File: config.mk
export PLATFORM = asap7
export DESIGN_NAME = dmem_arbiter_flat
export DESIGN_NICKNAME = d
export VERILOG_FILES = /design/src/rtl/dmem_arbiter_if.sv /design/src/rtl/dmem_arbiter.sv /design/src/flat_wrapper.sv
export SDC_FILE = /design/constraint.sdc
export NUM_CORES = 1
export LEC_CHECK = 0
export BUFFER_PORTS_ARGS = -buffer_cell BUFx2_ASAP7_75t_R
export CAP_MARGIN = 25
export CORE_MARGIN = 1
export CORE_UTILIZATION = 46
export CORNER = WC
export DETAILED_ROUTE_END_ITERATION = 7
export PLACE_DENSITY = 0.78
export SLEW_MARGIN = 20
export SYNTH_ARGS = -nofsm -noshare
export SYNTH_HDL_FRONTEND = slang
export SYNTH_SLANG_ARGS = --single-unit
export TNS_END_PERCENT = 20
File: constraint.sdc
# times in ps, capacitances in fF
create_clock -name clk -period 830 [get_ports clk]
set_clock_uncertainty 20 [all_clocks]
set_input_delay 83 -clock clk [delete_from_list [all_inputs] [get_ports clk]]
set_output_delay 83 -clock clk [all_outputs]
set_load 3 [all_outputs]
File: src/rtl/dmem_arbiter_if.sv
// rtl/dmem_arbiter_if.sv - requester, memory and status signals shared by the data-memory arbiter
interface dmem_arbiter_if;
    logic        cpu_req;
    logic [31:0] cpu_addr;
    logic [31:0] cpu_wdata;
    logic        cpu_we;
    logic [3:0]  cpu_sign_mask;
    logic [31:0] cpu_rdata;
    logic        cpu_done;
    logic        cpu_err;
    logic        cpu_stall;

    logic        aux_req;
    logic [31:0] aux_addr;
    logic [31:0] aux_wdata;
    logic        aux_we;
    logic [3:0]  aux_sign_mask;
    logic [31:0] aux_rdata;
    logic        aux_done;
    logic        aux_err;
    logic        aux_stall;

    logic        mem_valid;
    logic [31:0] mem_addr;
    logic [31:0] mem_wdata;
    logic        mem_we;
    logic        mem_re;
    logic [3:0]  mem_sign_mask;
    logic [31:0] mem_rdata;
    logic        mem_ready;

    logic        busy;

    // Arbiter side
    modport slave (
        input  cpu_req, cpu_addr, cpu_wdata, cpu_we, cpu_sign_mask,
        output cpu_rdata, cpu_done, cpu_err, cpu_stall,
        input  aux_req, aux_addr, aux_wdata, aux_we, aux_sign_mask,
        output aux_rdata, aux_done, aux_err, aux_stall,
        output mem_valid, mem_addr, mem_wdata, mem_we, mem_re, mem_sign_mask,
        input  mem_rdata, mem_ready,
        output busy
    );

    // Requesters plus memory side
    modport master (
        output cpu_req, cpu_addr, cpu_wdata, cpu_we, cpu_sign_mask,
        input  cpu_rdata, cpu_done, cpu_err, cpu_stall,
        output aux_req, aux_addr, aux_wdata, aux_we, aux_sign_mask,
        input  aux_rdata, aux_done, aux_err, aux_stall,
        input  mem_valid, mem_addr, mem_wdata, mem_we, mem_re, mem_sign_mask,
        output mem_rdata, mem_ready,
        input  busy
    );
endinterface

File: src/rtl/dmem_arbiter.sv
// rtl/dmem_arbiter.sv - CPU-priority data-memory arbiter with bounded aux starvation and transaction timeout
module dmem_arbiter #(
    parameter int STARVE_LIMIT = 4,
    parameter int TIMEOUT      = 255
) (
    input  logic           clk,
    input  logic           rst,
    dmem_arbiter_if.slave  bus
);
    typedef enum logic [1:0] {
        S_IDLE = 2'd0,
        S_WAIT = 2'd1,
        S_RESP = 2'd2
    } state_t;

    localparam logic [3:0] LP_LIMIT = 4'(STARVE_LIMIT);
    localparam logic [7:0] LP_TMO   = 8'(TIMEOUT);

    state_t      r_state;
    logic        r_owner;
    logic [31:0] r_addr;
    logic [31:0] r_wdata;
    logic        r_we;
    logic [3:0]  r_mask;
    logic [31:0] r_rdata_q;
    logic        r_err_q;
    logic [7:0]  r_tmo_cnt;
    logic [3:0]  r_streak;

    logic        r_mem_valid;
    logic        r_mem_we;
    logic        r_mem_re;
    logic        r_cpu_done;
    logic        r_cpu_err;
    logic [31:0] r_cpu_rdata;
    logic        r_aux_done;
    logic        r_aux_err;
    logic [31:0] r_aux_rdata;
    logic        r_busy;

    state_t      w_state_nxt;
    logic        w_owner_nxt;
    logic [31:0] w_addr_nxt;
    logic [31:0] w_wdata_nxt;
    logic        w_we_nxt;
    logic [3:0]  w_mask_nxt;
    logic [31:0] w_rdata_nxt;
    logic        w_err_nxt;
    logic [7:0]  w_tmo_nxt;
    logic [3:0]  w_streak_nxt;
    logic        w_aux_wins;
    logic        w_to_wait;
    logic        w_to_resp;

    // Aux takes the port when the CPU is quiet or has already won STARVE_LIMIT times in a row
    assign w_aux_wins = bus.aux_req & (~bus.cpu_req | (r_streak >= LP_LIMIT));

    // Next-state and next-register computation for the IDLE/WAIT/RESP sequencer
    always_comb begin
        w_state_nxt  = r_state;
        w_owner_nxt  = r_owner;
        w_addr_nxt   = r_addr;
        w_wdata_nxt  = r_wdata;
        w_we_nxt     = r_we;
        w_mask_nxt   = r_mask;
        w_rdata_nxt  = r_rdata_q;
        w_err_nxt    = r_err_q;
        w_tmo_nxt    = r_tmo_cnt;
        w_streak_nxt = r_streak;
        case (r_state)
            S_IDLE: begin
                if (!bus.aux_req) begin
                    w_streak_nxt = 4'd0;
                end
                if (bus.cpu_req | bus.aux_req) begin
                    w_state_nxt = S_WAIT;
                    w_tmo_nxt   = 8'd0;
                    if (w_aux_wins) begin
                        w_owner_nxt  = 1'b1;
                        w_addr_nxt   = bus.aux_addr;
                        w_wdata_nxt  = bus.aux_wdata;
                        w_we_nxt     = bus.aux_we;
                        w_mask_nxt   = bus.aux_sign_mask;
                        w_streak_nxt = 4'd0;
                    end else begin
                        w_owner_nxt  = 1'b0;
                        w_addr_nxt   = bus.cpu_addr;
                        w_wdata_nxt  = bus.cpu_wdata;
                        w_we_nxt     = bus.cpu_we;
                        w_mask_nxt   = bus.cpu_sign_mask;
                        if (bus.aux_req && (r_streak < LP_LIMIT)) begin
                            w_streak_nxt = r_streak + 4'd1;
                        end
                    end
                end
            end
            S_WAIT: begin
                // A ready arriving on the timeout cycle still counts as a good completion
                if (bus.mem_ready) begin
                    w_rdata_nxt = bus.mem_rdata;
                    w_err_nxt   = 1'b0;
                    w_state_nxt = S_RESP;
                end else if (r_tmo_cnt == LP_TMO) begin
                    w_rdata_nxt = 32'd0;
                    w_err_nxt   = 1'b1;
                    w_state_nxt = S_RESP;
                end else begin
                    w_tmo_nxt = r_tmo_cnt + 8'd1;
                end
            end
            S_RESP: begin
                w_state_nxt = S_IDLE;
            end
            default: begin
                w_state_nxt = S_IDLE;
            end
        endcase
    end

    assign w_to_wait = (w_state_nxt == S_WAIT);
    assign w_to_resp = (w_state_nxt == S_RESP);

    // State and latched transaction registers
    always_ff @(posedge clk or posedge rst) begin
        if (rst) begin
            r_state   <= S_IDLE;
            r_owner   <= 1'b0;
            r_addr    <= 32'd0;
            r_wdata   <= 32'd0;
            r_we      <= 1'b0;
            r_mask    <= 4'd0;
            r_rdata_q <= 32'd0;
            r_err_q   <= 1'b0;
            r_tmo_cnt <= 8'd0;
            r_streak  <= 4'd0;
        end else begin
            r_state   <= w_state_nxt;
            r_owner   <= w_owner_nxt;
            r_addr    <= w_addr_nxt;
            r_wdata   <= w_wdata_nxt;
            r_we      <= w_we_nxt;
            r_mask    <= w_mask_nxt;
            r_rdata_q <= w_rdata_nxt;
            r_err_q   <= w_err_nxt;
            r_tmo_cnt <= w_tmo_nxt;
            r_streak  <= w_streak_nxt;
        end
    end

    // Output registers decoded from the next state so every output toggles straight off a flop
    always_ff @(posedge clk or posedge rst) begin
        if (rst) begin
            r_mem_valid <= 1'b0;
            r_mem_we    <= 1'b0;
            r_mem_re    <= 1'b0;
            r_cpu_done  <= 1'b0;
            r_cpu_err   <= 1'b0;
            r_cpu_rdata <= 32'd0;
            r_aux_done  <= 1'b0;
            r_aux_err   <= 1'b0;
            r_aux_rdata <= 32'd0;
            r_busy      <= 1'b0;
        end else begin
            r_mem_valid <= w_to_wait;
            r_mem_we    <= w_to_wait & w_we_nxt;
            r_mem_re    <= w_to_wait & ~w_we_nxt;
            r_cpu_done  <= w_to_resp & ~w_owner_nxt;
            r_cpu_err   <= w_to_resp & ~w_owner_nxt & w_err_nxt;
            r_cpu_rdata <= (w_to_resp & ~w_owner_nxt) ? w_rdata_nxt : 32'd0;
            r_aux_done  <= w_to_resp & w_owner_nxt;
            r_aux_err   <= w_to_resp & w_owner_nxt & w_err_nxt;
            r_aux_rdata <= (w_to_resp & w_owner_nxt) ? w_rdata_nxt : 32'd0;
            r_busy      <= (w_state_nxt != S_IDLE);
        end
    end

    assign bus.mem_valid     = r_mem_valid;
    assign bus.mem_addr      = r_addr;
    assign bus.mem_wdata     = r_wdata;
    assign bus.mem_we        = r_mem_we;
    assign bus.mem_re        = r_mem_re;
    assign bus.mem_sign_mask = r_mask;
    assign bus.cpu_done      = r_cpu_done;
    assign bus.cpu_err       = r_cpu_err;
    assign bus.cpu_rdata     = r_cpu_rdata;
    assign bus.aux_done      = r_aux_done;
    assign bus.aux_err       = r_aux_err;
    assign bus.aux_rdata     = r_aux_rdata;
    assign bus.busy          = r_busy;
    assign bus.cpu_stall     = bus.cpu_req & ~r_cpu_done;
    assign bus.aux_stall     = bus.aux_req & ~r_aux_done;
endmodule

File: src/flat_wrapper.sv
// flat-port wrapper written by rule: the top's interface ports become plain ports
module dmem_arbiter_flat 
#(
    parameter int STARVE_LIMIT = 4,
    parameter int TIMEOUT      = 255
)
  (clk, rst, bus_cpu_req, bus_cpu_addr, bus_cpu_wdata, bus_cpu_we, bus_cpu_sign_mask, bus_cpu_rdata, bus_cpu_done, bus_cpu_err, bus_cpu_stall, bus_aux_req, bus_aux_addr, bus_aux_wdata, bus_aux_we, bus_aux_sign_mask, bus_aux_rdata, bus_aux_done, bus_aux_err, bus_aux_stall, bus_mem_valid, bus_mem_addr, bus_mem_wdata, bus_mem_we, bus_mem_re, bus_mem_sign_mask, bus_mem_rdata, bus_mem_ready, bus_busy);
  dmem_arbiter_if bus_i ();
  input  logic clk;
  input  logic rst;
  input wire logic [$bits(bus_i.cpu_req)-1:0] bus_cpu_req;
  input wire logic [$bits(bus_i.cpu_addr)-1:0] bus_cpu_addr;
  input wire logic [$bits(bus_i.cpu_wdata)-1:0] bus_cpu_wdata;
  input wire logic [$bits(bus_i.cpu_we)-1:0] bus_cpu_we;
  input wire logic [$bits(bus_i.cpu_sign_mask)-1:0] bus_cpu_sign_mask;
  output wire logic [$bits(bus_i.cpu_rdata)-1:0] bus_cpu_rdata;
  output wire logic [$bits(bus_i.cpu_done)-1:0] bus_cpu_done;
  output wire logic [$bits(bus_i.cpu_err)-1:0] bus_cpu_err;
  output wire logic [$bits(bus_i.cpu_stall)-1:0] bus_cpu_stall;
  input wire logic [$bits(bus_i.aux_req)-1:0] bus_aux_req;
  input wire logic [$bits(bus_i.aux_addr)-1:0] bus_aux_addr;
  input wire logic [$bits(bus_i.aux_wdata)-1:0] bus_aux_wdata;
  input wire logic [$bits(bus_i.aux_we)-1:0] bus_aux_we;
  input wire logic [$bits(bus_i.aux_sign_mask)-1:0] bus_aux_sign_mask;
  output wire logic [$bits(bus_i.aux_rdata)-1:0] bus_aux_rdata;
  output wire logic [$bits(bus_i.aux_done)-1:0] bus_aux_done;
  output wire logic [$bits(bus_i.aux_err)-1:0] bus_aux_err;
  output wire logic [$bits(bus_i.aux_stall)-1:0] bus_aux_stall;
  output wire logic [$bits(bus_i.mem_valid)-1:0] bus_mem_valid;
  output wire logic [$bits(bus_i.mem_addr)-1:0] bus_mem_addr;
  output wire logic [$bits(bus_i.mem_wdata)-1:0] bus_mem_wdata;
  output wire logic [$bits(bus_i.mem_we)-1:0] bus_mem_we;
  output wire logic [$bits(bus_i.mem_re)-1:0] bus_mem_re;
  output wire logic [$bits(bus_i.mem_sign_mask)-1:0] bus_mem_sign_mask;
  input wire logic [$bits(bus_i.mem_rdata)-1:0] bus_mem_rdata;
  input wire logic [$bits(bus_i.mem_ready)-1:0] bus_mem_ready;
  output wire logic [$bits(bus_i.busy)-1:0] bus_busy;
  assign bus_i.cpu_req = bus_cpu_req;
  assign bus_i.cpu_addr = bus_cpu_addr;
  assign bus_i.cpu_wdata = bus_cpu_wdata;
  assign bus_i.cpu_we = bus_cpu_we;
  assign bus_i.cpu_sign_mask = bus_cpu_sign_mask;
  assign bus_cpu_rdata = bus_i.cpu_rdata;
  assign bus_cpu_done = bus_i.cpu_done;
  assign bus_cpu_err = bus_i.cpu_err;
  assign bus_cpu_stall = bus_i.cpu_stall;
  assign bus_i.aux_req = bus_aux_req;
  assign bus_i.aux_addr = bus_aux_addr;
  assign bus_i.aux_wdata = bus_aux_wdata;
  assign bus_i.aux_we = bus_aux_we;
  assign bus_i.aux_sign_mask = bus_aux_sign_mask;
  assign bus_aux_rdata = bus_i.aux_rdata;
  assign bus_aux_done = bus_i.aux_done;
  assign bus_aux_err = bus_i.aux_err;
  assign bus_aux_stall = bus_i.aux_stall;
  assign bus_mem_valid = bus_i.mem_valid;
  assign bus_mem_addr = bus_i.mem_addr;
  assign bus_mem_wdata = bus_i.mem_wdata;
  assign bus_mem_we = bus_i.mem_we;
  assign bus_mem_re = bus_i.mem_re;
  assign bus_mem_sign_mask = bus_i.mem_sign_mask;
  assign bus_i.mem_rdata = bus_mem_rdata;
  assign bus_i.mem_ready = bus_mem_ready;
  assign bus_busy = bus_i.busy;
  dmem_arbiter #(.STARVE_LIMIT(STARVE_LIMIT), .TIMEOUT(TIMEOUT)) u_core (.clk(clk), .rst(rst), .bus(bus_i));
endmodule
File: asap7_excerpts/config.mk
# Some lines of asap7/config.mk
# A value set with ?= is a default, which the design's own settings replace.
export DONT_USE_CELLS          = *x1p*_ASAP7* *xp*_ASAP7*
export DONT_USE_CELLS          += SDF* ICG*
export MIN_ROUTING_LAYER       ?= M2
export MIN_CLK_ROUTING_LAYER   ?= M4
export MAX_ROUTING_LAYER       ?= M7
File: asap7_excerpts/tech.lef
# Some lines of asap7/lef/asap7_tech_1x_201209.lef
LAYER M2
  TYPE ROUTING ;
  DIRECTION HORIZONTAL ;
  WIDTH 0.018 ;
  PITCH 0.045 0.036 ;
END M2
LAYER M3
  TYPE ROUTING ;
  DIRECTION VERTICAL ;
  PITCH 0.036 ;
  WIDTH 0.018 ;
END M3
LAYER M4
  TYPE ROUTING ;
  DIRECTION HORIZONTAL ;
  PITCH 0.048 ;
  WIDTH 0.024 ;
END M4
LAYER M5
  TYPE ROUTING ;
  DIRECTION VERTICAL ;
  PITCH 0.048 ;
  WIDTH 0.024 ;
END M5
LAYER M6
  TYPE ROUTING ;
  DIRECTION HORIZONTAL ;
  PITCH 0.064 ;
  WIDTH 0.032 ;
END M6
LAYER M7
  TYPE ROUTING ;
  DIRECTION VERTICAL ;
  PITCH 0.064 ;
  WIDTH 0.032 ;
  TYPE ROUTING ;
  DIRECTION VERTICAL ;
END M7
# Some lines of asap7/lef/asap7sc7p5t_28_R_1x_220121a.lef
SITE asap7sc7p5t
  CLASS CORE ;
  SIZE 0.054 BY 0.270 ;
END asap7sc7p5t
File: asap7_excerpts/setRC.tcl
# Some lines of asap7/setRC.tcl
# kohm/um and fF/um, for estimates until the routed wires are extracted.
set_layer_rc -layer M2 -resistance 4.62311E-02 -capacitance 1.84542E-01
set_layer_rc -layer M3 -resistance 3.63251E-02 -capacitance 1.53955E-01
set_layer_rc -layer M4 -resistance 2.03083E-02 -capacitance 1.89434E-01
set_layer_rc -layer M5 -resistance 1.93005E-02 -capacitance 1.71593E-01
set_layer_rc -layer M6 -resistance 1.18619E-02 -capacitance 1.76146E-01
set_layer_rc -layer M7 -resistance 1.25311E-02 -capacitance 1.47030E-01
set_wire_rc -signal -resistance 3.23151E-02 -capacitance 1.73323E-01
set_wire_rc -clock -resistance 5.13971E-02 -capacitance 1.44549E-01
File: asap7_excerpts/cells.lib
/* Parts of the Liberty data used for synthesis and timing (excerpt, values as in the source). It
   holds, for a selection of cell families, the type with the most total area after synthesis of the
   first run. It also covers part of the worst setup path after layout of the first run. Delay
   tables are given for some arcs of that path, cut to the rows and columns near its slews and
   loads. Of an arc's conditions, only those that set its delay on the path are kept. The other
   tables are samples, cut to their first index points. Units and nominal conditions, the same in
   each file, are given once. Other cells, attributes and tables are omitted. */
/* asap7/lib/NLDM/asap7sc7p5t_AO_RVT_SS_nldm_211120.lib.gz */
library (asap7sc7p5t_AO_RVT_SS_nldm_211120) {
  delay_model : table_lookup;
  capacitive_load_unit (1,ff);
  leakage_power_unit : "1pW";
  time_unit : "1ps";
  voltage_unit : "1V";
  input_threshold_pct_fall : 50;
  input_threshold_pct_rise : 50;
  nom_temperature : 100;
  nom_voltage : 0.63;
  output_threshold_pct_fall : 50;
  output_threshold_pct_rise : 50;
  slew_lower_threshold_pct_fall : 10;
  slew_lower_threshold_pct_rise : 10;
  slew_upper_threshold_pct_fall : 90;
  slew_upper_threshold_pct_rise : 90;
  operating_conditions (PVT_0P63V_100C) {
    process : 1;
    temperature : 100;
    voltage : 0.63;
  }
  lu_table_template (delay_template_7x7_x1) {
    variable_1 : input_net_transition;
    variable_2 : total_output_net_capacitance;
  }
  cell (AO21x1_ASAP7_75t_R) {
    area : 0.08748;
    leakage_power () {
      value : 1595.57;
    }
    pin (Y) {
      direction : output;
      function : "(A1 * A2) + (B)";
      timing () {
        related_pin : "A2";
        timing_sense : positive_unate;
        timing_type : combinational;
        cell_rise (delay_template_7x7_x1) {
          index_1 ("40, 80, 160");
          index_2 ("0.72, 1.44");
          values ( \
            "34.8006, 40.0565", \
            "42.3147, 47.6701", \
            "53.1456, 58.6693" \
          );
        }
      }
    }
    pin (A1) {
      direction : input;
      capacitance : 0.514506;
    }
    pin (A2) {
      direction : input;
      capacitance : 0.528252;
    }
    pin (B) {
      direction : input;
      capacitance : 0.529141;
    }
  }
}
/* asap7/lib/NLDM/asap7sc7p5t_INVBUF_RVT_SS_nldm_220122.lib.gz */
library (asap7sc7p5t_INVBUF_RVT_SS_nldm_211120) {
  lu_table_template (delay_template_7x7_x1) {
    variable_1 : input_net_transition;
    variable_2 : total_output_net_capacitance;
  }
  cell (INVx4_ASAP7_75t_R) {
    area : 0.08748;
    pin (Y) {
      direction : output;
      function : "!A";
      timing () {
        related_pin : "A";
        timing_sense : negative_unate;
        timing_type : combinational;
        cell_fall (delay_template_7x7_x1) {
          index_1 ("160, 320");
          index_2 ("11.52, 23.04, 46.08");
          values ( \
            "59.3723, 84.2743, 119.596", \
            "81.3109, 115.935, 165.69" \
          );
        }
      }
    }
    pin (A) {
      direction : input;
      capacitance : 2.17094;
    }
  }
}
/* asap7/lib/NLDM/asap7sc7p5t_OA_RVT_SS_nldm_211120.lib.gz */
library (asap7sc7p5t_OA_RVT_SS_nldm_211120) {
  lu_table_template (delay_template_7x7_x1) {
    variable_1 : input_net_transition;
    variable_2 : total_output_net_capacitance;
  }
  cell (OA21x2_ASAP7_75t_R) {
    area : 0.10206;
    pin (Y) {
      direction : output;
      function : "(A1 * B) + (A2 * B)";
      timing () {
        related_pin : "B";
        timing_sense : positive_unate;
        timing_type : combinational;
        when : "(A1 * !A2)";
        cell_rise (delay_template_7x7_x1) {
          index_1 ("10, 20, 40");
          index_2 ("11.52, 23.04, 46.08");
          values ( \
            "67.6206, 104.745, 178.646", \
            "70.1338, 107.277, 181.18", \
            "75.0625, 112.223, 186.125" \
          );
        }
      }
    }
    pin (A1) {
      direction : input;
      capacitance : 0.513005;
    }
    pin (A2) {
      direction : input;
      capacitance : 0.542924;
    }
    pin (B) {
      direction : input;
      capacitance : 0.531608;
    }
  }
}
/* asap7/lib/NLDM/asap7sc7p5t_SEQ_RVT_SS_nldm_220123.lib */
library (asap7sc7p5t_SEQ_RVT_SS_nldm_220123) {
  power_lut_template (passive_power_template_7x1) {
    variable_1 : input_transition_time;
  }
  cell (DFFASRHQNx1_ASAP7_75t_R) {
    area : 0.37908;
    leakage_power () {
      value : 4004.39;
    }
    pin (QN) {
      direction : output;
      function : "IQN";
    }
    pin (CLK) {
      direction : input;
      capacitance : 0.433982;
      internal_power () {
        when : "(!D * !RESETN * !SETN * !QN)";
        rise_power (passive_power_template_7x1) {
          index_1 ("5, 10, 20");
          values ( \
            "0.212268, 0.210696, 0.208206" \
          );
        }
      }
    }
    pin (D) {
      direction : input;
      capacitance : 0.527811;
    }
    pin (RESETN) {
      direction : input;
      capacitance : 0.704025;
    }
    pin (SETN) {
      direction : input;
      capacitance : 1.02641;
    }
    ff (IQN,IQNN) {
      clear : "!SETN";
      clocked_on : "CLK";
      next_state : "!D";
      preset : "!RESETN";
    }
  }
}
/* asap7/lib/NLDM/asap7sc7p5t_SIMPLE_RVT_SS_nldm_211120.lib.gz */
library (asap7sc7p5t_SIMPLE_RVT_SS_nldm_211120) {
  lu_table_template (delay_template_7x7_x1) {
    variable_1 : input_net_transition;
    variable_2 : total_output_net_capacitance;
  }
  cell (AND2x4_ASAP7_75t_R) {
    area : 0.1458;
    pin (Y) {
      direction : output;
      function : "(A * B)";
      timing () {
        related_pin : "A";
        timing_sense : positive_unate;
        timing_type : combinational;
        cell_rise (delay_template_7x7_x1) {
          index_1 ("40, 80, 160");
          index_2 ("11.52, 23.04, 46.08, 92.16");
          values ( \
            "51.7108, 70.5687, 107.699, 181.669", \
            "59.4126, 78.4046, 115.534, 189.513", \
            "70.2144, 89.2796, 126.575, 200.518" \
          );
        }
      }
    }
    pin (A) {
      direction : input;
      capacitance : 0.952813;
    }
    pin (B) {
      direction : input;
      capacitance : 0.914873;
    }
  }
  cell (AND3x1_ASAP7_75t_R) {
    area : 0.08748;
    leakage_power () {
      value : 1507.8;
    }
    pin (Y) {
      direction : output;
      function : "(A * B * C)";
    }
    pin (A) {
      direction : input;
      capacitance : 0.548668;
    }
    pin (B) {
      direction : input;
      capacitance : 0.511133;
    }
    pin (C) {
      direction : input;
      capacitance : 0.510343;
    }
  }
}
# After elaboration in Yosys (flattened, before gate mapping)
# Index checks and enable logic that the tools add are counted.
dict set report totals {
  register_bits 189
  output_inout_bits 142
  elab_cells 82
}
dict set report op_classes {
  add_sub_neg 2
  order_cmp 2
  n_eq_ne 7
  n_mux 29
  bitwise 16
  reduce_logical 6
}
# operator n
set op_table {}
lappend op_table {{$mux 32} 7}
lappend op_table {{$mux 8} 3}
lappend op_table {{$mux 4} 5}
lappend op_table {{$pmux 8 s2} 1}
lappend op_table {{$and 1x1->1} 9}
lappend op_table {{$mux 1} 9}
lappend op_table {{$add 8x1->8 const B} 1}
lappend op_table {{$eq 8x8->1 const B} 1}
lappend op_table {{$mux 2} 3}
lappend op_table {{$not 1->1} 5}
lappend op_table {{$add 4x1->4 const B} 1}
lappend op_table {{$eq 2x1->1 const B} 2}
lappend op_table {{$ge 4x3->1 const B} 1}
lappend op_table {{$lt 4x3->1 const B} 1}
lappend op_table {{$ne 2x2->1 const B} 2}
lappend op_table {{$pmux 2 s2} 1}
lappend op_table {{$reduce_and 4->1} 1}
lappend op_table {{$reduce_bool 2->1} 2}
lappend op_table {{$eq 2x2->1 const B} 1}
lappend op_table {{$logic_not 2->1} 1}
lappend op_table {{$ne 2x1->1 const B} 1}
lappend op_table {{$or 1x1->1} 2}
lappend op_table {{$reduce_and 2->1} 1}
lappend op_table {{$logic_and 1x1->1} 1}

# Logic depth before layout (Yosys ltp)
# Gate-level depths: netlist of the first run.
dict set report depth {
  word_depth 9
  mapped_depth 6
}

# Least setup slack after synthesis of the first run
# No wires, ideal clock.
dict set report synth_timing {
  path_kind {flip-flop to flip-flop}
  start {register u_core.r_state[0]}
  end {register u_core.r_cpu_rdata[0] (netlist: u_core.bus.cpu_rdata[0])}
  arrival_ps 340.0
  t_required_ps 774.5
  path_slack_ps 434.5
  stages_incl_launch_ff 6
  path_buffers 2
  period_less_slack_ps 395.5
  path_cell_list {DFFASRHQNx1 > INVx2 > AND3x2 > BUFx4f > BUFx3 > AND3x1}
}
dict set report synth_via {
  elab_chain_cells 6
  elab_cells_between_ends 12
  classes_between {2 x eq/ne; 7 x mux; 2 x bitwise; 1 x reduce/logical}
}
# item line_no
set synth_rtl {}
lappend synth_rtl {{from (decl)} dmem_arbiter.sv:19} ;# state_t r_state;
lappend synth_rtl {{from (signal assigned)} dmem_arbiter.sv:137} ;# r_state <= w_state_nxt;
lappend synth_rtl {{$mux 2} dmem_arbiter.sv:103} ;# end else if (r_tmo_cnt == LP_TMO) begin
lappend synth_rtl {{$mux 2} dmem_arbiter.sv:99} ;# if (bus.mem_ready) begin
lappend synth_rtl {{$pmux 2 s2} dmem_arbiter.sv:70} ;# case (r_state)
lappend synth_rtl {{$eq 2x2->1} dmem_arbiter.sv:121} ;# assign w_to_resp = (w_state_nxt == S_RESP);
lappend synth_rtl {{$and 1x1->1} dmem_arbiter.sv:169} ;# r_cpu_rdata <= (w_to_resp & ~w_owner_nxt) ? w_rdata_nxt : 32'd0;
lappend synth_rtl {{$mux 32 *} dmem_arbiter.sv:169}
lappend synth_rtl {{to (signal assigned)} dmem_arbiter.sv:169}
lappend synth_rtl {{to (decl)} dmem_arbiter.sv:35} ;# logic [31:0] r_cpu_rdata;
# Every way passes the cells marked *; elsewhere a longest branch is shown, timed or not.
# A chain may end at the register's enable or synchronous reset.

# Final worst setup path of the first run
dict set report layout_timing {
  start {register u_core.r_state[1]}
  end {register u_core.r_aux_done (netlist: u_core.bus.aux_done)}
}
dict set report layout_via {
  elab_chain_cells 5
  elab_cells_between_ends 9
  classes_between {2 x eq/ne; 5 x mux; 1 x bitwise; 1 x reduce/logical}
}
# item line_no
set layout_rtl {}
lappend layout_rtl {{$mux 2} dmem_arbiter.sv:103}
lappend layout_rtl {{$mux 2} dmem_arbiter.sv:99}
lappend layout_rtl {{$pmux 2 s2} dmem_arbiter.sv:70}
lappend layout_rtl {{$eq 2x2->1} dmem_arbiter.sv:121}
lappend layout_rtl {{$and 1x1->1 *} dmem_arbiter.sv:170} ;# r_aux_done <= w_to_resp & w_owner_nxt;
lappend layout_rtl {{to (signal assigned)} dmem_arbiter.sv:170}
lappend layout_rtl {{to (decl)} dmem_arbiter.sv:36} ;# logic r_aux_done;
# Marks and branches as above.

# Use of the excerpt's cells after synthesis of the first run
# lib_cell n area_um2
set synth_cell_usage {}
lappend synth_cell_usage {DFFASRHQNx1 154 58.378}
lappend synth_cell_usage {AND3x1 142 12.422}
lappend synth_cell_usage {AO21x1 141 12.335}
lappend synth_cell_usage {OA21x2 71 7.246}
lappend synth_cell_usage {AND2x4 1 0.146}
lappend synth_cell_usage {INVx4 1 0.087}
lappend synth_cell_usage {{other types (30)} 265 17.511}
lappend synth_cell_usage {{all cells} 775 108.125}

# Worst setup path after layout of the first run, arc by arc
# Extracted parasitics: loads include the wires, and delays are computed at the effective capacitance, not at the whole load.
dict set report layout_launch {
  path_kind {flip-flop to flip-flop}
  launch_clock_arrival_ps 123.2
}
# lib_cell pins edges input_wire_delay_ps in_slew_ps fanout load_fF arc_delay_ps
set layout_path_arcs {}
lappend layout_path_arcs {DFFASRHQNx1 {CLK -> QN} {rise -> rise} 0.0 24.8 11 9.16 149.1}
lappend layout_path_arcs {AND2x4 {A -> Y} {rise -> rise} 0.9 152.6 32 23.85 87.0}
lappend layout_path_arcs {AO21x1 {A2 -> Y} {rise -> rise} 3.5 99.6 1 0.66 44.5}
lappend layout_path_arcs {OA21x2 {B -> Y} {rise -> rise} 0.1 18.7 35 26.75 110.2}
lappend layout_path_arcs {INVx4 {A -> Y} {rise -> fall} 19.4 221.1 35 24.70 95.4}
lappend layout_path_arcs {AND2x2 {B -> Y} {fall -> fall} 10.6 124.1 1 0.59 57.4}
dict set report layout_capture {
  arrival_ps 701.3
  t_required_ps 921.4
  path_slack_ps 220.1
}

==> results.json, run 1 <==
{
  "post_drt_via_cell_ratio": 6.323,
  "start_util_pct": 46.79,
  "slew_headroom_pct": 25.49,
  "cts_buffer_depth": 2,
  "die_area_um2": 300.4,
  "path_max_fanout": 35,
  "coreArea_um2": 231.1,
  "holdCritStartpoint": "bus_cpu_we",
  "portBuffers": 316,
  "maxCapViolations": 0,
  "p_total_mw": 0.7656,
  "dr.pass1.iters": 5,
  "worstMarginPinSlew_ps": 238.4,
  "htreeDepth": 4,
  "grt_pass1_vias": 8867,
  "mostFrequentLayoutCells": "BUFx2 (452), DFFASRHQNx1 (154), TIEHIx1 (154)",
  "hpwl_mm": 1.909,
  "std_cell_rows": 56,
  "ys_types": 36,
  "ys.flop_type": "DFFASRHQNx1",
  "hold_class": "in2reg",
  "cts_root_buf": "BUFx4",
  "dr_total_vias": 9333,
  "wl_m3_mm": 1.422,
  "syn_area_um2": 108.1,
  "startpoint_type": "flop",
  "dieHeight_um": 17.33,
  "drt_iter0_drc": 219,
  "p_leak_nw": 1532,
  "clock-sinks": 154,
  "m4_length_um": 323,
  "crit_family": "compound AO/OA/AOI/OAI gates",
  "cts_tree": "done",
  "numCtsBuffers": 17,
  "fin_crit_ps": 609.9,
  "reg2reg_slack_ps": 220,
  "syn_avg_cell_area_um2": 0.1395,
  "setup_viol_count_final": 0,
  "holdPathStages": 4,
  "drc": 0,
  "fin_crit_sh_pct": 73.48,
  "ys_warn_count": 1,
  "final_common_cell": "BUFx2",
  "reg2reg_to": "u_core.bus.aux_done",
  "drive_above_1_share_pct": 43.40,
  "fin_nets": 1526,
  "ir_drop_mv": 1.896,
  "wl_mm": 2.802,
  "rsz0062_at_grt": "no",
  "async_flop_share_pct": 100.0,
  "cp_cell_sequence": "AND2x4, AO21x1, OA21x2, INVx4, AND2x2",
  "grt_max_degree": 94,
  "hold-path-endpoint": "u_core.r_we",
  "power_density_nw_per_um2": 4969,
  "worst_ep_arrival_time_ps": 701,
  "endpoint_kind": "flop",
  "cts_resized": 0,
  "slowest_delay_ps": 149,
  "final.setup.tns_ps": 0,
  "ys_seq_elements": 154,
  "gp_congestion": 0.5575,
  "slowest_stage": "DFFASRHQNx1",
  "grt_usage_pct": 10.94,
  "fmax_mhz": 1640,
  "syn_inst": 775,
  "final-hold-violation-count": 0,
  "clk_latency_ps": 123,
  "pin_count": 317,
  "grt_first_pass_wirelength_mm": 4.256,
  "wl_per_cell_um": 1.898,
  "crit_type": "reg2reg",
  "slew_viol_final": 0,
  "outcome": "complete, no violations",
  "antenna_cells": 0,
  "dpl_cell_area_um2": 137.7,
  "path_clk_slew_ps": 25,
  "wl_m2_um": 826,
  "die_w_um": 17.33,
  "area_growth_syn_to_layout_pct": 42.49,
  "overflow": 0,
  "stdcell_area_um2": 154.1,
  "crit_buf_inv": 1,
  "ant_nets": 0,
  "cp.required_ps": 921,
  "r2r-start": "u_core.r_state[1]",
  "worstRegToRegCells": 5,
  "yosysSeqAreaShare_pct": 53.99
}
==> layer usage <==
layer / vias up / global-route usage (%) / share of wire, %
M4: 245 / 3.607 / 12
M6: 0 / 0 / 0
M5: 0 / 5.423 / 8.2
M1: 3527 / - / -
M2: 4805 / 21.83 / 29
M7: - / 0 / 0
M3: 756 / 22.96 / 51
==> synth_stat cells, types with 4 or more instances <==
| cell type | n | share of area, % |
|---|---|---|
| DFFASRHQNx1 | 154 | 54 |
| INVx1 | 151 | 6.1 |
| AND3x1 | 142 | 11 |
| AO21x1 | 141 | 11 |
| OA21x2 | 71 | 6.7 |
| BUFx2 | 43 | 2.9 |
| BUFx3 | 11 | 0.89 |
| AND2x2 | 9 | 0.73 |
| AND4x1 | 5 | 0.47 |
| AO221x1 | 5 | 0.67 |
| NAND2x1 | 4 | 0.32 |
==> layout make-up <==
class	count	area [um^2]
tap	112	3.266
inverter	155	6.940
multi-input combinational	406	38.10
clock inverter	13	1.793
timing repair buffer	463	35.21
sequential	154	58.38
fill	1187	77.00
tie	154	6.736
clock buffer	19	3.645
==> worst max path at each step <==
stage	from	cells past startpoint	endpoint
floorplan	rst	1	u_core.bus.aux_done
global placement	u_core.r_state[1]	5	u_core.bus.aux_err
detailed placement	u_core.r_state[1]	5	u_core.bus.aux_err
CTS	u_core.r_state[1]	5	u_core.bus.aux_done
global route	u_core.r_state[1]	5	u_core.bus.aux_done
finish	u_core.r_state[1]	5	u_core.bus.aux_done
==> report_power, final <==
| group | switching [mW] | internal [mW] | total (mW) |
|---|---|---|---|
| clock | 0.0727 | 0.0794 | 0.152 |
| combinational | 0.198 | 0.167 | 0.365 |
| sequential | 0.0216 | 0.226 | 0.248 |
==> through the flow <==
| step | hold WS [ps] | std cells | setup slack (ps) | utilization (%) |
|---|---|---|---|---|
| floorplan | 63.62 | 928 | 372.7 | - |
| global placement | 67.22 | 1305 | 249.1 | 59.40 |
| detailed placement | 67.64 | 1307 | 243.6 | 59.57 |
| CTS | 0.1390 | 1445 | 237.1 | 65.27 |
| global route | 0.07795 | 1476 | 201.0 | 66.68 |
| finish | 5.905 | 1476 | 220.1 | 66.68 |
==> cells by family after synthesis <==
logic type / count (synthesis) / share of synthesized area (%)
AO/OA/AOI/OAI: 224 / 19.69
buffers and inverters: 214 / 10.73
flip-flops: 154 / 53.99
other: 1 / 0.04045
AND/OR/NAND/NOR: 182 / 15.55
==> state kept, by name (all words and copies together), names as in the netlist, 2 cells and up <==
name                      count
u_core.bus.aux_rdata         32
u_core.bus.cpu_rdata         32
u_core.bus.mem_addr          32
u_core.bus.mem_wdata         32
u_core.r_tmo_cnt              8
u_core.bus.mem_sign_mask      4
u_core.r_streak               3
u_core.r_state                2
==> what timing repair did <==
item,CTS,global route
setup buffers,0,0
endpoints found under the hold margin,144,31
hold buffers,106,27
endpoints found under the setup margin,0,0
==> worst reg2reg max path: stages (launching register included) <==
cell and delay (ps):
DFFASRHQNx1 149, AND2x4 88, AO21x1 48, OA21x2 110, INVx4 115, AND2x2 68
(Power assumes the default switching activity.)
==> run 2, diff against run 1 <==
--- a/config.mk
+++ b/config.mk
@@ -8,10 +8,10 @@
 export BUFFER_PORTS_ARGS = -buffer_cell BUFx2_ASAP7_75t_R
 export CAP_MARGIN = 25
 export CORE_MARGIN = 1
-export CORE_UTILIZATION = 46
+export CORE_UTILIZATION = 51
 export CORNER = WC
 export DETAILED_ROUTE_END_ITERATION = 7
-export PLACE_DENSITY = 0.78
+export PLACE_DENSITY = 0.82
 export SLEW_MARGIN = 20
 export SYNTH_ARGS = -nofsm -noshare
 export SYNTH_HDL_FRONTEND = slang
==> constraint.sdc (replaced) <==
# times in ps, capacitances in fF
create_clock -name clk -period 600 [get_ports clk]
set_clock_uncertainty 20 [all_clocks]
set_input_delay 60 -clock clk [delete_from_list [all_inputs] [get_ports clk]]
set_output_delay 60 -clock clk [all_outputs]
set_load 3 [all_outputs]
==> results.json, run 2 (same netlist as run 1, synthesis figures left out) <==
{
  "outcome": "complete, no violations",
  "coreArea_um2": 207.9,
  "drc": 0,
  "placedCellCount": 1302,
  "slew_headroom_pct": 27.74,
  "slew_viol_final": 0,
  "start_util_pct": 52.02,
  "mostFrequentLayoutCells": "BUFx2 (591), DFFASRHQNx1 (154), TIEHIx1 (154)",
  "setup_viol_count_final": 0,
  "cts_buffer_depth": 2,
  "drive_above_1_share_pct": 48.77,
  "die_area_um2": 274.2,
  "p_leak_nw": 1705,
  "fin_crit_ps": 513.1,
  "wl_mm": 3.124,
  "crit_type": "reg2reg",
  "portBuffers": 316,
  "startpoint_type": "flop",
  "cts_root_buf": "BUFx4",
  "grt_max_degree": 99,
  "numCtsBuffers": 17,
  "stdcell_area_um2": 165.5,
  "path_clk_slew_ps": 26,
  "ir_drop_mv": 2.830,
  "cp.required_ps": 672,
  "endpoint_kind": "flop",
  "final.setup.tns_ps": 0,
  "post-cts-setup-buffers": 0,
  "overflow": 0,
  "worst_ep_arrival_time_ps": 585,
  "fill_cells": 851,
  "clock-sinks": 154,
  "drt_iter0_drc": 258,
  "area_growth_syn_to_layout_pct": 53.07,
  "dr_total_vias": 10330,
  "htreeDepth": 4,
  "grt_usage_pct": 13.54,
  "fin_nets": 1669,
  "slowest_stage": "DFFASRHQNx1",
  "ant_nets": 0,
  "std_cell_rows": 53,
  "worstMarginPinSlew_ps": 231.2,
  "cp_cell_sequence": "INVx2, AND3x2, BUFx6f, AND3x1, BUFx2",
  "grt_pass1_vias": 9857,
  "slowest_delay_ps": 123,
  "rsz0062_at_grt": "no",
  "final-hold-violation-count": 0,
  "maxCapViolations": 0,
  "die_w_um": 16.56,
  "hpwl_mm": 1.918,
  "clk_latency_ps": 124,
  "dieHeight_um": 16.56,
  "power_density_nw_per_um2": 6605,
  "post_drt_via_cell_ratio": 6.402,
  "dpl_cell_area_um2": 137.5,
  "fmax_mhz": 1949,
  "grt_first_pass_wirelength_mm": 4.849,
  "fin_crit_sh_pct": 85.52,
  "p_total_mw": 1.093,
  "hold_class": "in2reg",
  "cts_tree": "done",
  "dr.pass1.iters": 4,
  "gp_congestion": 0.5677,
  "path_max_fanout": 41,
  "antenna_cells": 0,
  "final_common_cell": "BUFx2",
  "multi_input_area_um2": 38.10,
  "fin_cells": 1613,
  "register_area_um2": 58.38,
  "wl_per_cell_um": 1.937,
  "pin_count": 317
}
==> run 2: what timing repair did <==
action | in CTS | in global routing
resized for setup | 0 | 0
endpoints found under the hold margin | 233 | 27
hold buffers | 268 | 7
==> run 2: stage by stage <==
stage          hold WS [ps]  utilization [%]  setup slack [ps]
2_1_floorplan         40.62                -             165.7
6_report              4.813            79.62             86.90
3_3_place_gp          66.80            66.14             138.0
3_5_place_dp          68.90            66.14             135.0
5_1_grt              0.1498            79.62             70.55
4_1_cts            -0.08331            78.73             103.0
==> run 2: final timing paths <==
path	depth (start not counted)	start	endpoint	slack (ps)
max reg2reg	5	u_core.r_state[0]	u_core.bus.aux_rdata[21]	87
max in group asynchronous	8	rst	u_core.bus.mem_wdata[0]	306
max	5	u_core.r_state[0]	u_core.bus.aux_rdata[21]	87
min	4	bus_aux_wdata[0]	u_core.bus.mem_wdata[0]	5
min reg2reg	1	u_core.r_streak[1]	u_core.r_streak[2]	67
min in group asynchronous	5	rst	u_core.bus.mem_wdata[7]	10
==> run 2: critical path, delay by kind of cell, from the launching register on <==
kind	cells	cell delay [ps]
and+or+nand+nor	2	163
DFF	1	123
buffers and inverters	3	158
==> run 2: where the power goes <==
| group | internal, mW | leakage (nW) | switching (mW) |
|---|---|---|---|
| logic | 0.245 | 1260 | 0.285 |
| registers | 0.313 | 345 | 0.0290 |
| clock network | 0.115 | 103 | 0.104 |
==> run 2: cell type report <==
cell class / count / area share (%)
sequential: 154 / 35.27
timing repair buffer: 606 / 27.56
multi-input combinational: 406 / 23.02
inverter: 155 / 4.193
tie: 154 / 4.070
clock buffer: 19 / 2.282
tap: 106 / 1.868
clock inverter: 13 / 1.735
==> run 2: routing by layer <==
| metal | track usage, % | wire (um) | vias to the layer above |
|---|---|---|---|
| M1 | - | - | 3813 |
| M2 | 26.97 | 874 | 5337 |
| M3 | 28.77 | 1648 | 921 |
| M4 | 4.080 | 364 | 251 |
| M5 | 6.598 | 237 | 2 |
| M6 | 0 | 0 | 2 |
| M7 | 0 | 0 | - |
==> run 3, diff against run 2 <==
==> constraint.sdc (replaced) <==
# times in ps, capacitances in fF
create_clock -name clk -period 600 [get_ports clk]
set_clock_uncertainty 20 [all_clocks]
set_input_delay 0 -clock clk [delete_from_list [all_inputs] [get_ports clk]]
set_output_delay 0 -clock clk [all_outputs]
set_load 3 [all_outputs]
==> results.json, run 3 (same netlist as run 1, synthesis figures left out) <==
{
  "ant_nets": 0,
  "crit_type": "reg2reg",
  "fmax_mhz": 1860,
  "std_cell_rows": 53,
  "drt_iter0_drc": 326,
  "m4_length_um": 610,
  "start_util_pct": 52.02,
  "wl_per_cell_um": 2.325,
  "grt_usage_pct": 14.06,
  "register_area_um2": 58.38,
  "wl_m3_mm": 2.407,
  "dr.pass1.iters": 4,
  "final_common_cell": "BUFx2",
  "fin_crit_sh_pct": 89.62,
  "wl_m2_mm": 1.056,
  "grt_pass1_vias": 9821,
  "multi_input_area_um2": 38.10,
  "reg2reg_to": "u_core.bus.mem_wdata[1]",
  "r2r-start": "u_core.r_streak[2]",
  "fin_crit_ps": 537.7,
  "die_w_um": 16.56,
  "die_area_um2": 274.2,
  "pin_count": 317,
  "slew_viol_final": 0,
  "wl_mm": 4.444,
  "htreeDepth": 4,
  "antenna_cells": 0,
  "grt_max_degree": 105,
  "maxCapViolations": 0,
  "area_growth_syn_to_layout_pct": 72.42,
  "path_max_fanout": 19,
  "post_drt_via_cell_ratio": 6.808,
  "ir_drop_mv": 3.519,
  "drc": 0,
  "holdCritStartpoint": "bus_cpu_req",
  "rsz0062_at_grt": "no",
  "worst_ep_arrival_time_ps": 609,
  "setup_viol_count_final": 0,
  "p_total_mw": 1.213,
  "outcome": "complete, no violations",
  "coreArea_um2": 207.9,
  "grt_first_pass_wirelength_mm": 5.010,
  "startpoint_type": "flop",
  "cp-endpoint": "u_core.bus.mem_wdata[1]",
  "portBuffers": 316,
  "overflow": 0,
  "fin_nets": 1967,
  "cts_buffer_depth": 2,
  "cts_root_buf": "BUFx4",
  "slew_headroom_pct": 31.69,
  "utilization_pct": 89.69,
  "clock-sinks": 154,
  "mostFrequentLayoutCells": "BUFx2 (889), DFFASRHQNx1 (154), TIEHIx1 (154)",
  "dr_total_vias": 13010,
  "cp.required_ps": 672,
  "cts_resized": 0,
  "gp_congestion": 0.5650,
  "cp-startpoint": "u_core.r_streak[2]",
  "cts_tree": "done",
  "worst_slack_ps": 62.25,
  "dieHeight_um": 16.56,
  "endpoint_kind": "flop",
  "worstMarginPinSlew_ps": 218.6,
  "hpwl_mm": 1.954,
  "path_clk_slew_ps": 27,
  "final-hold-violation-count": 0,
  "clk_latency_ps": 126,
  "final.setup.tns_ps": 0,
  "hold_class": "in2reg",
  "worstRegToRegCells": 7,
  "power_density_nw_per_um2": 6507,
  "numCtsBuffers": 17,
  "pre_cts_ws_ps": 114.0,
  "fill_cells": 602,
  "reg2reg_slack_ps": 62,
  "drive_above_1_share_pct": 57.23,
  "p_leak_nw": 2000
}
run 3: cell types whose count changed in the layout (fill, tap and decap cells not counted):
cell          before  now
BUFx2            591  889
CKINVDCx5p33       5    2
INVx4              2    5
BUFx3              6    4
INVx3              2    0
INVx8              1    3
BUFx10            18   19
BUFx16f            2    1
BUFx6f             3    4
CKINVDCx8          1    0
INVx5              1    2
INVx6              2    3
run 3: what timing repair did:
action	4_1_cts	5_1_grt
hold buffers	270	300
endpoints found under the hold margin	256	182
setup buffers	0	0
run 3: metal layers:
layer	GRT usage, %	up-vias	share of wire, %
M1	-	4409	-
M2	27.71	6563	24
M3	30.78	1681	54
M4	4.038	352	14
M5	6.088	4	8.2
M6	0	2	0.023
M7	0	-	0.068
run 3: metrics by stage:
stage                     cell area (um^2)  hold WS (ps)  std cells
after floorplan                      114.8        -19.38        928
after global placement               137.6         8.539       1303
after detailed placement             137.6         8.909       1303
after CTS                            162.9        -83.33       1605
after global routing                 186.4         2.832       1911
final                                186.4         3.219       1911
run 3: worst min-delay path by stage:
stage          depth (start not counted)  slack, ps                        to
2_1_floorplan                          1        -19   u_core.bus.aux_rdata[0]
3_3_place_gp                           2          9  u_core.bus.cpu_rdata[18]
3_5_place_dp                           2          9  u_core.bus.cpu_rdata[21]
4_1_cts                                3        -83   u_core.bus.mem_addr[11]
5_1_grt                                6          3           u_core.bus.busy
6_report                               6          3           u_core.bus.busy
run 3: report_power, final:
part	switching, mW	internal, mW
Clock	0.110	0.106
Combinational	0.334	0.312
Sequential	0.0346	0.313
Total	0.480	0.732
run 3: final cells by class:
| type | count | area share (%) |
|---|---|---|
| clock buffers | 18 | 1.846 |
| clock inverters | 14 | 1.189 |
| inverters | 155 | 3.723 |
| multi-input cells | 406 | 20.43 |
| flip-flops and latches | 154 | 31.31 |
| well taps | 106 | 1.658 |
| tie cells | 154 | 3.613 |
| repair buffers | 904 | 36.22 |
run 3: critical path, cell delays in order, from the launching register on:
cell	delay (ps)
DFFASRHQNx1	121
NAND2x2	88
BUFx2	96
AND3x1	54
AO21x1	29
BUFx2	31
OA21x2	31
BUFx2	27
